==> src/rtl/object_spawn_sequencer_pkg.sv <==
// Shared pattern-ROM entry layout and sequencer state encoding for the object spawn pipeline.
package object_spawn_sequencer_pkg;

    localparam int ENTRY_WIDTH = 68;

    // Entry field offsets, LSB first; bits above LAST_BIT are reserved.
    localparam int WAIT_LSB    = 0;
    localparam int DIR_LSB     = 8;
    localparam int POS_X_LSB   = 11;
    localparam int POS_Y_LSB   = 21;
    localparam int SPEED_LSB   = 31;
    localparam int W_LSB       = 36;
    localparam int H_LSB       = 46;
    localparam int DTIME_LSB   = 56;
    localparam int TRIG_LSB    = 64;
    localparam int LAST_BIT    = 66;

    typedef enum logic [2:0] {
        ST_IDLE      = 3'd0,
        ST_FETCH     = 3'd1,
        ST_LATCH     = 3'd2,
        ST_DELAY     = 3'd3,
        ST_WAIT_FREE = 3'd4,
        ST_SPAWN     = 3'd5,
        ST_DONE      = 3'd6
    } seq_state_e;

    typedef struct packed {
        logic [2:0] dir;
        logic [9:0] pos_x;
        logic [9:0] pos_y;
        logic [4:0] speed;
        logic [9:0] w;
        logic [9:0] h;
        logic [7:0] destroy_time;
        logic [1:0] trigger;
    } spawn_fields_t;

    typedef struct packed {
        logic [7:0]    wait_cs;
        spawn_fields_t fields;
        logic          last;
    } pattern_entry_t;

    function automatic pattern_entry_t decode_entry(input logic [LAST_BIT:0] word);
        pattern_entry_t e;
        e.wait_cs             = word[WAIT_LSB  +: 8];
        e.fields.dir          = word[DIR_LSB   +: 3];
        e.fields.pos_x        = word[POS_X_LSB +: 10];
        e.fields.pos_y        = word[POS_Y_LSB +: 10];
        e.fields.speed        = word[SPEED_LSB +: 5];
        e.fields.w            = word[W_LSB     +: 10];
        e.fields.h            = word[H_LSB     +: 10];
        e.fields.destroy_time = word[DTIME_LSB +: 8];
        e.fields.trigger      = word[TRIG_LSB  +: 2];
        e.last                = word[LAST_BIT];
        return e;
    endfunction

endpackage

==> src/rtl/object_spawn_sequencer.sv <==
// Walks a spawn pattern in the external pattern ROM, emitting one active-low load strobe per
// entry once its centisecond delay has elapsed and the downstream object slot is free.
module object_spawn_sequencer
    import object_spawn_sequencer_pkg::*;
#(
    parameter int ADDR_W  = 8,
    parameter int ENTRY_W = ENTRY_WIDTH
) (
    input  logic               clk_centi_second,
    input  logic               reset,
    input  logic               start,
    input  logic               abort,
    input  logic [ADDR_W-1:0]  start_addr,
    output logic [ADDR_W-1:0]  rom_addr,
    input  logic [ENTRY_W-1:0] rom_data,
    input  logic               object_free,
    output logic               sync_object_position,
    output logic [2:0]         movement_direction,
    output logic [9:0]         object_pos_x,
    output logic [9:0]         object_pos_y,
    output logic [9:0]         object_w,
    output logic [9:0]         object_h,
    output logic [4:0]         object_speed,
    output logic [7:0]         object_destroy_time,
    output logic [1:0]         object_destroy_trigger,
    output logic               busy,
    output logic               done
);

    seq_state_e     state_q, state_d;
    logic [7:0]     wait_q;
    spawn_fields_t  entry_fields_q;
    logic           entry_last_q;
    spawn_fields_t  spawn_q;
    logic           sync_n_q;
    pattern_entry_t rom_entry;
    logic           unused_reserved;

    assign rom_entry       = decode_entry(rom_data[LAST_BIT:0]);
    assign unused_reserved = ^rom_data[ENTRY_W-1:LAST_BIT+1];

    // NOTE: state_d defaults to state_q before the case so every path assigns it and no latch forms.
    always_comb begin
        state_d = state_q;
        case (state_q)
            ST_IDLE:      if (start) state_d = ST_FETCH;
            ST_FETCH:     state_d = ST_LATCH;
            ST_LATCH:     state_d = ST_DELAY;
            ST_DELAY:     if (wait_q == 8'd0) state_d = ST_WAIT_FREE;
            ST_WAIT_FREE: if (object_free) state_d = ST_SPAWN;
            ST_SPAWN:     state_d = (entry_last_q || rom_addr == '1) ? ST_DONE : ST_FETCH;
            ST_DONE:      state_d = ST_IDLE;
            default:      state_d = ST_IDLE;
        endcase
        // Abort beats every other transition while a pattern is in flight.
        if (abort && state_q != ST_IDLE && state_q != ST_DONE) state_d = ST_DONE;
    end

    // NOTE: reset is synchronous and clears every register here; none of them is a memory array.
    always_ff @(posedge clk_centi_second) begin
        if (reset) begin
            state_q        <= ST_IDLE;
            rom_addr       <= '0;
            wait_q         <= '0;
            entry_fields_q <= '0;
            entry_last_q   <= 1'b0;
            spawn_q        <= '0;
            sync_n_q       <= 1'b1;
        end else begin
            // NOTE: non-blocking assignments so every register here sees the pre-edge values.
            state_q <= state_d;
            if (state_q == ST_IDLE && state_d == ST_FETCH) rom_addr <= start_addr;
            if (state_q == ST_SPAWN && state_d == ST_FETCH) rom_addr <= rom_addr + 1'b1;
            if (state_q == ST_LATCH && state_d == ST_DELAY) begin
                entry_fields_q <= rom_entry.fields;
                entry_last_q   <= rom_entry.last;
                wait_q         <= rom_entry.wait_cs;
            end
            if (state_q == ST_DELAY && state_d == ST_DELAY) wait_q <= wait_q - 8'd1;
            // Spawn fields only change on entry to SPAWN and then hold until the next spawn.
            if (state_d == ST_SPAWN) spawn_q <= entry_fields_q;
            sync_n_q <= (state_d != ST_SPAWN);
        end
    end

    assign sync_object_position   = sync_n_q;
    assign movement_direction     = spawn_q.dir;
    assign object_pos_x           = spawn_q.pos_x;
    assign object_pos_y           = spawn_q.pos_y;
    assign object_w               = spawn_q.w;
    assign object_h               = spawn_q.h;
    assign object_speed           = spawn_q.speed;
    assign object_destroy_time    = spawn_q.destroy_time;
    assign object_destroy_trigger = spawn_q.trigger;
    assign busy                   = (state_q != ST_IDLE) && (state_q != ST_DONE);
    assign done                   = (state_q == ST_DONE);

endmodule

==> config.mk <==
export PLATFORM = asap7
export DESIGN_NAME = object_spawn_sequencer
export DESIGN_NICKNAME = d
export VERILOG_FILES = /design/src/rtl/object_spawn_sequencer_pkg.sv /design/src/rtl/object_spawn_sequencer.sv
export SDC_FILE = /design/constraint.sdc
export NUM_CORES = 1
export LEC_CHECK = 0
export BUFFER_PORTS_ARGS = -buffer_cell BUFx2_ASAP7_75t_R
export CAP_MARGIN = 20
export CORE_UTILIZATION = 50
export CORNER = BC
export DETAILED_ROUTE_END_ITERATION = 8
export HOLD_SLACK_MARGIN = 8.0
export PLACE_DENSITY = 0.83
export SKIP_LAST_GASP = 1
export SYNTH_ARGS = -nofsm -noshare
export SYNTH_HDL_FRONTEND = slang
export SYNTH_SLANG_ARGS = --single-unit
==> constraint.sdc <==
# times in ps, capacitances in fF
create_clock -name clk_centi_second -period 260 [get_ports clk_centi_second]
set_clock_uncertainty 10 [all_clocks]
set_input_delay 52 -clock clk_centi_second [delete_from_list [all_inputs] [get_ports clk_centi_second]]
set_output_delay 52 -clock clk_centi_second [all_outputs]
set_load 1 [all_outputs]
== Word-level counts from Yosys, hierarchy flattened ==
Cells that the tools add are included.

* Bits in latches: 0
* Input port bits: 81
* ROM bits: 0
* Output and inout bits: 69
* Memories kept: 0
* Word-level logic and storage cells: 58
* Memory bits (writable): 0
* Bits in registers: 137

* Bitwise logic cells: 0
* $lt $le $gt $ge: 0
* Muxes and demuxes: 10
* $mul: 0
* Shift operators: 0
* Reductions and logical operators: 13
* Eq/ne operators: 12
* Div/mod/pow operators: 0
* Add/subtract/negate cells: 2

{| class="wikitable"
|+ Operators by type and width
! cell !! number
|-
| $mux 8 || 4
|-
| $pmux 3 s6 || 1
|-
| $mux 3 || 5
|-
| $eq 3x3->1 const B || 4
|-
| $eq 3x2->1 const B || 3
|-
| $add 8x1->8 const B || 1
|-
| $eq 8x8->1 const B || 1
|-
| $logic_not 8->1 || 1
|-
| $sub 8x1->8 const B || 1
|-
| $logic_and 1x1->1 || 7
|-
| $eq 3x1->1 const B || 2
|-
| $ne 3x3->1 const B || 2
|-
| $reduce_bool 2->1 || 2
|-
| $logic_not 3->1 || 1
|-
| $reduce_bool 3->1 || 1
|-
| $logic_or 1x1->1 || 1
|}

== Longest topological paths before layout ==
Gate-level depths: netlist of run 1.

* Depth in word-level cells: 9
* Depth in mapped cells: 9
* Depth with buffers taken out: 6

== Worst setup path before layout of run 1 ==
OpenSTA, ideal clock, no wires.

* Path kind: register to register
* Start: register wait_q[0]
* End: register spawn_q (netlist bit object_h[2])
* Setup time: 15.2 ps
* Arrival time: 239.8 ps
* Stages on the path, launching flop included: 10
* Data required time: 234.8 ps
* Setup slack: -5.0 ps
* Path buffers: 4
* Period minus slack after synthesis: 265.0 ps
* Cell sequence: DFFHQNx1 -> AND5x2 -> AND4x1 -> BUFx6f -> AO221x2 -> OA211x2 -> BUFx6f -> BUFx12f -> BUFx6f -> OA211x2

* Longest elaborated chain between the ends: 5

{| class="wikitable"
|+ Ends and longest elaborated chain
! what !! line !! source
|-
| start, declared || object_spawn_sequencer.sv:31 || <nowiki>logic [7:0] wait_q;</nowiki>
|-
| start signal, assigned || object_spawn_sequencer.sv:77 || <nowiki>wait_q <= rom_entry.wait_cs;</nowiki>
|-
| start signal, assigned || object_spawn_sequencer.sv:79 || <nowiki>if (state_q == ST_DELAY && state_d == ST_DELAY) wait_q <= wait_q - 8'd1;</nowiki>
|-
| $logic_not 8->1 || object_spawn_sequencer.sv:49 || <nowiki>ST_DELAY: if (wait_q == 8'd0) state_d = ST_WAIT_FREE;</nowiki>
|-
| $mux 3 || object_spawn_sequencer.sv:49 ||
|-
| $pmux 3 s6 || object_spawn_sequencer.sv:45 || <nowiki>case (state_q)</nowiki>
|-
| $mux 3 || object_spawn_sequencer.sv:56 || <nowiki>if (abort && state_q != ST_IDLE && state_q != ST_DONE) state_d = ST_DONE;</nowiki>
|-
| $eq 3x3->1 || object_spawn_sequencer.sv:81 || <nowiki>if (state_d == ST_SPAWN) spawn_q <= entry_fields_q;</nowiki>
|-
| end signal, assigned || object_spawn_sequencer.sv:81 ||
|-
| end, declared || object_spawn_sequencer.sv:34 || <nowiki>spawn_fields_t spawn_q;</nowiki>
|}

Every way passes these cells.
A chain may end at the register's enable or synchronous reset.

== Worst setup path in the final report of run 1 ==
* Start: register state_q[2]
* End: output busy

* Longest elaborated chain between the ends: 2
* Elaborated cells on any way between the ends: 3
* Those cells by class: eq/ne: 1; reduce/logical: 2

{| class="wikitable"
|+ Ends and longest elaborated chain
! what !! line !! source
|-
| start, declared || object_spawn_sequencer.sv:30 || <nowiki>seq_state_e state_q, state_d;</nowiki>
|-
| start signal, assigned || object_spawn_sequencer.sv:71 || <nowiki>state_q <= state_d;</nowiki>
|-
| $ne 3x3->1 / $reduce_bool 3->1 (equally long branches) || object_spawn_sequencer.sv:95 || <nowiki>assign busy = (state_q != ST_IDLE) && (state_q != ST_DONE);</nowiki>
|-
| $logic_and 1x1->1 * || object_spawn_sequencer.sv:95 ||
|-
| end, declared || object_spawn_sequencer.sv:26 || <nowiki>output logic busy,</nowiki>
|}

Every way passes the cells marked *; elsewhere a longest branch is shown, timed or not.

==> flow_summary.ini, run 1 <==
[run_status]
status = completed

[die]
die_h_um = 15.03
row_count = 47
core-area_um2 = 164.5
ios = 150
initial_core_util_pct = 51.59
die_x_um = 15.03
die-area_um2 = 225.8

[final_layout]
final_layout_size_suffix_gt1_share_pct = 51.64
area.growth.synth_to_final_pct = 27.63
final_cells = 950
fin_nets = 924
n_antenna_cell = 0

[global_routing]
grt_pass1_vias = 6127
overflow = 0
grt_use_total_pct = 9.471
grt_pass1_wl_mm = 2.822
grt_max_degree = 67

[synthesis]
syn_inst = 619
synthFlopType = DFFHQNx1
syn_avg_cell_area_um2 = 0.1371
synth-seq-area-share_pct = 47.09
syn-num-nets = 700
synth_common_cells = DFFHQNx1, NAND2x1, OA211x2
synth_area_leader_cell = DFFHQNx1
synth_cell_types = 33
synth.area.top_cells = DFFHQNx1, OA211x2, NAND2x1
syn_area_um2 = 84.84
synth_top_area_share_pct = 47.09
ys_warn_count = 1
synth_async_sr_flop_share_pct = 0
ys_ff_latch = 137
synth.most_common_cell = DFFHQNx1

[power]
vdd_drop_max_uv = 9612
cell_internal_pwr_mw = 2.726
clockPowerShare_pct = 22.5
powerDensity_mw_per_mm2 = 36570
p_leak_nw = 72.33
swShare_pct = 31.16
combPwrFrac_pct = 39.7
power_switching_mw = 1.234
seqPwrFrac_pct = 37.8

[clock_network]
cts_resized = 0
cts_buffer_depth = 2
cts_tree = done
cts_setup_buffers = 0
insertion_delay_ps = 61
clk_pin_slew_ps = 12
h-tree-depth = 4
root_buffer = BUFx4
cts_made_buffers = 17
clock_sinks = 137

[placement]
dp_cells = 851
io_buffers = 148
place_congestion = 0.5741
preCtsSetupSlack_ps = -0.3705
dp_hpwl_mm = 1.219

[drt]
vias_per_cell = 6.834
wl_per_cell_um = 1.857
postRouteWirelength_mm = 1.764
vias = 6492
drt.antenna.violating_nets = 0
post-route-drc-count = 0
drt-initial-drc-count = 221
firstDrtPassIters = 4

[timing]
tightest_slew_ps = 120.0
drv_slew = 0
finalCriticalPeriod_ps = 250.5
clock.fmax_mhz = 3992
setup_ws_ps = 9.478
hold_viol_final = 0
slew_headroom_pct = 62.51
rsz0062_at_grt = no
setup_viol = 0
finalCritPeriodShare_pct = 96.35
whs_ps = 10.19

[worst_setup_path]
crit_path_start_kind = flip-flop
cp_slowest_cell = DFFHQNx1
cpPeakStageDelay_ps = 62
critPathKind = reg -> out
path_cells = XNOR2x2 > NAND2x1 > BUFx2
crit_family = flip-flops
path_max_fanout = 10
worstPathArrival_ps = 189
path_buf_inv = 1
required_ps = 198
cp-end-kind = output pin

[hold_path]
min_path_type = in -> reg

[run]
cap_violations = 0
## path summary, 6_finish.rpt
path | from | to | slack [ps] | cells past startpoint
max reg2reg | wait_q[3] | object_h[2] | 10 | 7
min reg2reg | object_pos_y[2] | object_pos_y[2] | 42 | 2
min | start_addr[6] | rom_addr[6] | 10 | 4
max | state_q[2] | busy | 9 | 3
## area by class of cell
type / instances / area [um^2]
multi-input combinational: 363 / 37.40
tap: 94 / 2.741
fill: 732 / 56.18
clock buffer: 29 / 5.453
timing repair buffer: 251 / 19.30
sequential: 137 / 39.96
inverter: 73 / 3.208
clock inverter: 3 / 0.2187
## through the flow
stage	total power, mW	util (%)	TNS, ps	area (um^2)
after floorplan	2.690	-	-67.68	84.86
after detailed placement	3.054	59.40	-0.3705	97.69
after global placement	3.021	59.40	0	97.69
after CTS	3.953	65.68	0	108.0
final	3.960	65.84	0	108.3
after global routing	4.077	65.84	0	108.3
## state kept, by name, indices dropped and copies added (netlist names)
register	cells
entry_fields_q	58
object_h	10
object_pos_x	10
object_pos_y	10
object_w	10
object_destroy_time	8
rom_addr	8
wait_q	8
object_speed	5
movement_direction	3
state_q	3
object_destroy_trigger	2
entry_last_q	1
sync_object_position	1
## worst register-to-register path, stage by stage (launching register included)
cell	delay (ps)
DFFHQNx1	41
AND5x2	37
AND4x1	31
AO221x2	29
OA211x2	32
BUFx3	29
NAND2x1	10
OA211x2	28
## layer usage
| metal | global-route usage [%] | wire length [um] | vias up |
|---|---|---|---|
| M6 | 0 | 0 | 0 |
| M5 | 3.493 | 79 | 0 |
| M2 | 20.59 | 632 | 3422 |
| M1 | - | - | 2574 |
| M3 | 18.42 | 849 | 403 |
| M4 | 3.932 | 202 | 93 |
| M7 | 0 | 0 | - |
## layout by cell type (no fill, tap or decap), drive strengths merged
cell / instances
AND4: 2
OAI22: 4
NOR3: 1
OR3: 8
AO32: 10
AO221: 1
OR4: 4
AO22: 1
AO21: 17
AOI22: 1
OA211: 122
OAI21: 5
XNOR2: 1
OA22: 1
OA221: 1
OA21: 10
AOI221: 1
NOR2: 10
OR5: 1
DFFHQN: 137
AOI21: 6
OR2: 3
NAND2: 124
AND5: 2
AND2: 16
AOI211: 1
AND3: 10
BUF: 280
INV: 76
## logic make-up (layout without fill, tap and decap cells)
kind of cell / after synthesis / after routing / synth area share (%)
buf+inv: 120 / 356 / 8.988
simple gates: 181 / 181 / 19.16
compound gates: 180 / 181 / 24.57
xor+xnor: 1 / 1 / 0.1890
flops: 137 / 137 / 47.09
## power by group through the flow
stage	Combinational, mW	Sequential, mW	Clock [mW]
2_1_floorplan	1.17	1.52	0
3_3_place_gp	1.50	1.52	0
3_5_place_dp	1.53	1.52	0
4_1_cts	1.56	1.50	0.897
5_1_grt	1.64	1.51	0.923
6_report	1.57	1.50	0.893
## what timing repair did
item                                    CTS  global route
hold buffers                             64             2
endpoints found under the setup margin    0            17
hold endpoints to repair                 64             2
Power figures use the tool's default switching activity.
==> run 2, diff against run 1 <==
- PLACE_DENSITY: 0.83 -> 0.78
==> flow_summary.ini, run 2 (synthesis gave the netlist of run 1 again) <==
[run_status]
status = completed

[timing]
finalCriticalPeriod_ps = 255.5
rsz0062_at_grt = yes
setup_viol = 0
hold_viol_final = 0
whs_ps = 12.31
drv_slew = 0
slew_headroom_pct = 71.20
finalCritPeriodShare_pct = 98.27
final.setup.tns_ps = 0
tightest_slew_ps = 92.16
setup_ws_ps = 4.509
clock.fmax_mhz = 3914

[final_layout]
final_cells = 949
n_antenna_cell = 0
fillers = 763
fin_nets = 923
largest_reg_flops = 58
layout_commonest_cell = BUFx2
area.growth.synth_to_final_pct = 28.54
top_register = entry_fields_q
final_layout_size_suffix_gt1_share_pct = 51.70
layout_common_cells = BUFx2, DFFHQNx1, NAND2x1, OA211x2, INVx1

[clock_network]
cts_made_buffers = 17
root_buffer = BUFx4
insertion_delay_ps = 61
h-tree-depth = 4
cts_tree = done
clock_sinks = 137
clk_pin_slew_ps = 11
cts_buffer_depth = 2

[worst_setup_path]
critPathKind = reg -> reg
required_ps = 307
rr_endpoint = object_pos_x[3]
path_max_fanout = 36
crit_family = compound AO/OA/AOI/OAI gates
crit_path_start_kind = flip-flop
cp-end-kind = flip-flop
path_buf_inv = 1
cpPeakStageDelay_ps = 44
worstPathArrival_ps = 303
cp_slowest_cell = DFFHQNx1
reg2reg_from = wait_q[2]
r2r_cells = 7
path_cells = AND5x2 > AND4x2 > AO221x2 > OA211x2 > BUFx6f > NAND2x1 > OA211x2
worst-r2r-setup-slack_ps = 5
cpMostUsedCell = OA211x2
path_depth = 7

[drt]
m4_length_um = 179
post-route-drc-count = 0
postRouteWirelength_mm = 1.752
wl_per_cell_um = 1.846
firstDrtPassIters = 4
m2Wirelength_um = 662
drt-initial-drc-count = 204
vias = 6400
drt.antenna.violating_nets = 0
wl_m3_um = 837
vias_per_cell = 6.744

[placement]
io_buffers = 148
dp_cells = 849
preCtsSetupSlack_ps = 7.476
dp_hpwl_mm = 1.222
place_congestion = 0.5519

[global_routing]
grt_pass1_vias = 6039
overflow = 0
grt_max_degree = 53
grt_pass1_wl_mm = 2.827
grt_use_total_pct = 9.431

[hold_path]
whs_path_depth = 3
hold_start = start_addr[2]
hold_path_end = rom_addr[2]
min_path_type = in -> reg

[die]
die_x_um = 15.03
die-area_um2 = 225.8
row_count = 47
ios = 150
die_h_um = 15.03
core-area_um2 = 164.5
initial_core_util_pct = 51.59

[power]
combPwrFrac_pct = 40.0
powerDensity_mw_per_mm2 = 36500
clockPowerShare_pct = 22.6
swShare_pct = 31.26
p_leak_nw = 73.45
vdd_drop_max_uv = 8904
cell_internal_pwr_mw = 2.736
seqPwrFrac_pct = 37.4
power_switching_mw = 1.244

[run]
cap_violations = 0
-- run 2: cell count changes in the layout (fill, tap and decap cells not counted), moves of 2 or more --
| cell | previous run | this run |
|---|---|---|
| BUFx3 | 29 | 24 |
| BUFx12 | 5 | 2 |
| BUFx2 | 219 | 216 |
| BUFx6f | 8 | 11 |
| BUFx24 | 1 | 3 |
| BUFx4f | 1 | 3 |
| INVx6 | 0 | 2 |
-- run 2: through the flow --
stage / instance area [um^2] / utilization, % / power, mW
after floorplan: 84.86 / - / 2.690
after global placement: 98.07 / 59.63 / 3.027
after detailed placement: 98.07 / 59.63 / 3.052
after CTS: 108.5 / 65.97 / 3.961
after global routing: 109.1 / 66.31 / 4.104
final: 109.1 / 66.31 / 3.980
-- run 2: per-layer routing --
metal | vias to the layer above | track usage [%] | share of wire, %
M1 | 2569 | - | -
M2 | 3350 | 21.63 | 38
M3 | 395 | 18.32 | 48
M4 | 86 | 3.010 | 10
M5 | 0 | 3.185 | 4.2
M6 | 0 | 0 | 0
M7 | - | 0 | 0
-- run 2: power groups by stage --
stage	clock, mW	combinational (mW)	sequential (mW)
after detailed placement	0	1.54	1.52
after global routing	0.930	1.67	1.50
final	0.900	1.59	1.49
after floorplan	0	1.17	1.52
after CTS	0.907	1.57	1.49
after global placement	0	1.51	1.51
-- run 2: repair_timing --
action / CTS / global route
endpoints found under the hold margin: 64 / 2
hold buffers: 64 / 2
resized for setup: 0 / 1
endpoints found under the setup margin: 0 / 25
setup buffers: 0 / 1
-- run 2: layout make-up --
cell class	instances	area [um^2]	share of cell area (%)
clock buffer	26	5.205	4.773
clock inverter	6	0.5540	0.5080
inverter	73	3.208	2.941
multi-input combinational	362	37.32	34.22
sequential	137	39.96	36.64
tap	94	2.741	2.513
timing repair buffer	251	20.06	18.40
-- run 2: worst max-delay path by stage --
stage / start / end / slack (ps)
after floorplan: wait_q[1] / object_h[2] / -2
after global placement: wait_q[3] / object_pos_y[8] / 12
after detailed placement: wait_q[3] / object_pos_y[5] / 7
after CTS: wait_q[3] / object_pos_y[5] / 12
after global routing: wait_q[3] / object_pos_x[3] / -2
final: wait_q[2] / object_pos_x[3] / 5
-- run 2: worst register-to-register path: stages (launching register included) --
cell and delay (ps):
DFFHQNx1 44, AND5x2 32, AND4x2 31, AO221x2 26, OA211x2 34, BUFx6f 33, NAND2x1 15, OA211x2 27
==> run 3, diff against run 2 <==
- clock period: 260 -> 220 ps (I/O delays scaled with it)
==> flow_summary.ini, run 3 (synthesis gave the netlist of run 1 again) <==
[run_status]
status = finished with violations
violations = negative setup slack

[power]
powerDensity_mw_per_mm2 = 43040
seqPwrFrac_pct = 33.3
cell_internal_pwr_mw = 3.619
combPwrFrac_pct = 44.8
swShare_pct = 31.43
clockPowerShare_pct = 22.0
vdd_drop_max_uv = 10750
p_leak_nw = 88.53
power_switching_mw = 1.658

[worst_setup_path]
cpPeakStageDelay_ps = 42
cpMostUsedCell = OA211x2
critPathKind = reg -> reg
required_ps = 269
r2r_cells = 8
crit_path_start_kind = flip-flop
cp_slowest_cell = DFFHQNx1
path_cells = AND5x2 > AND4x1 > AO221x2 > OA211x2 > BUFx6f > BUFx12f > NAND2x1 > OA211x2
path_max_fanout = 8
worstPathArrival_ps = 293
cp-end-kind = flip-flop

[final_layout]
layout_commonest_cell = BUFx2
fillers = 677
n_antenna_cell = 0
area.growth.synth_to_final_pct = 44.51
layout_common_cells = BUFx2, DFFHQNx1, OA211x2, NAND2x1, INVx1
largest_reg_flops = 58
fin_nets = 1047
final_layout_size_suffix_gt1_share_pct = 59.24
fin_area_um2 = 122.6
top_register = entry_fields_q

[hold_path]
min_path_type = in -> reg
whs_path_depth = 4

[drt]
postRouteWirelength_mm = 2.103
firstDrtPassIters = 4
drt-initial-drc-count = 233
vias = 7335
post-route-drc-count = 0
wl_per_cell_um = 1.960
vias_per_cell = 6.836
drt.antenna.violating_nets = 0

[clock_network]
root_buffer = BUFx4
insertion_delay_ps = 62
cts_tree = done
clk_pin_slew_ps = 15
cts_made_buffers = 17
clock_sinks = 137
cts_buffer_depth = 2
h-tree-depth = 4

[timing]
tightest_slew_ps = 103.6
drv_slew = 0
finalCriticalPeriod_ps = 244.3
slew_headroom_pct = 67.62
clock.fmax_mhz = 4094
setup_viol = 73
hold_viol_final = 0
finalCritPeriodShare_pct = 111.0
rsz0062_at_grt = yes
setup_ws_ps = -24.28

[die]
initial_core_util_pct = 51.59
row_count = 47
ios = 150
die-area_um2 = 225.8
die_h_um = 15.03
die_x_um = 15.03
core-area_um2 = 164.5

[global_routing]
grt_pass1_wl_mm = 3.122
overflow = 0
grt_pass1_vias = 6637
grt_max_degree = 79
grt_use_total_pct = 10.43

[placement]
dp_hpwl_mm = 1.245
placed_cell_area_um2 = 100.3
place_congestion = 0.5546
io_buffers = 148
preCtsSetupSlack_ps = -29.02

[run]
cap_violations = 0
run 3: final timing paths:
kind                     startpoint                      to  slack (ps)
max reg2reg               wait_q[3]         object_pos_y[2]         -24
min                     rom_data[6]               wait_q[6]           9
min reg2reg  object_destroy_time[4]  object_destroy_time[4]          42
max                       wait_q[3]         object_pos_y[2]         -24
run 3: metal layers:
| layer | vias to the layer above | wire (um) | track usage [%] |
|---|---|---|---|
| M1 | 2818 | - | - |
| M4 | 95 | 218 | 3.445 |
| M6 | 0 | 0 | 0 |
| M7 | - | 0 | 0 |
| M3 | 525 | 1042 | 20.88 |
| M2 | 3897 | 757 | 23.26 |
| M5 | 0 | 84 | 3.366 |
run 3: power by group through the flow:
stage / combinational (mW) / clock, mW / sequential [mW]
6_report: 2.36 / 1.16 / 1.75
5_1_grt: 2.45 / 1.19 / 1.77
4_1_cts: 2.15 / 1.16 / 1.75
3_5_place_dp: 1.93 / 0 / 1.78
3_3_place_gp: 1.90 / 0 / 1.78
2_1_floorplan: 1.39 / 0 / 1.80
run 3: layout make-up:
type,count,area [um^2],area share (%)
sequential,137,39.96,32.60
multi-input combinational,363,38.33,31.26
timing repair buffer,374,32.06,26.15
clock buffer,23,5.468,4.460
inverter,73,3.237,2.640
tap,94,2.741,2.236
clock inverter,9,0.8019,0.6541
run 3: worst max-delay path, delay by kind of cell (launching register included):
family / cells / cell delay, ps
compound gates: 3 / 77
buf+inv: 2 / 36
flops: 1 / 42
simple gates: 3 / 71
run 3: through the flow:
stage | cells | utilization, % | total power [mW] | hold WS [ps] | TNS [ps]
floorplan | 619 | - | 3.181 | 38.58 | -2649
global placement | 876 | 61.00 | 3.678 | 41.34 | -1319
detailed placement | 876 | 61.00 | 3.709 | 41.29 | -1523
CTS | 1051 | 72.01 | 5.058 | 8.227 | -962.3
global route | 1073 | 74.55 | 5.414 | 8.284 | -1631
finish | 1073 | 74.55 | 5.277 | 9.440 | -1417
run 3: what timing repair did:
item	4_1_cts	5_1_grt
resized for setup	23	36
setup buffers	7	11
cloned	5	8
endpoints found under the setup margin	67	126
endpoints found under the hold margin	74	4
pin swaps	3	21
hold buffers	131	4
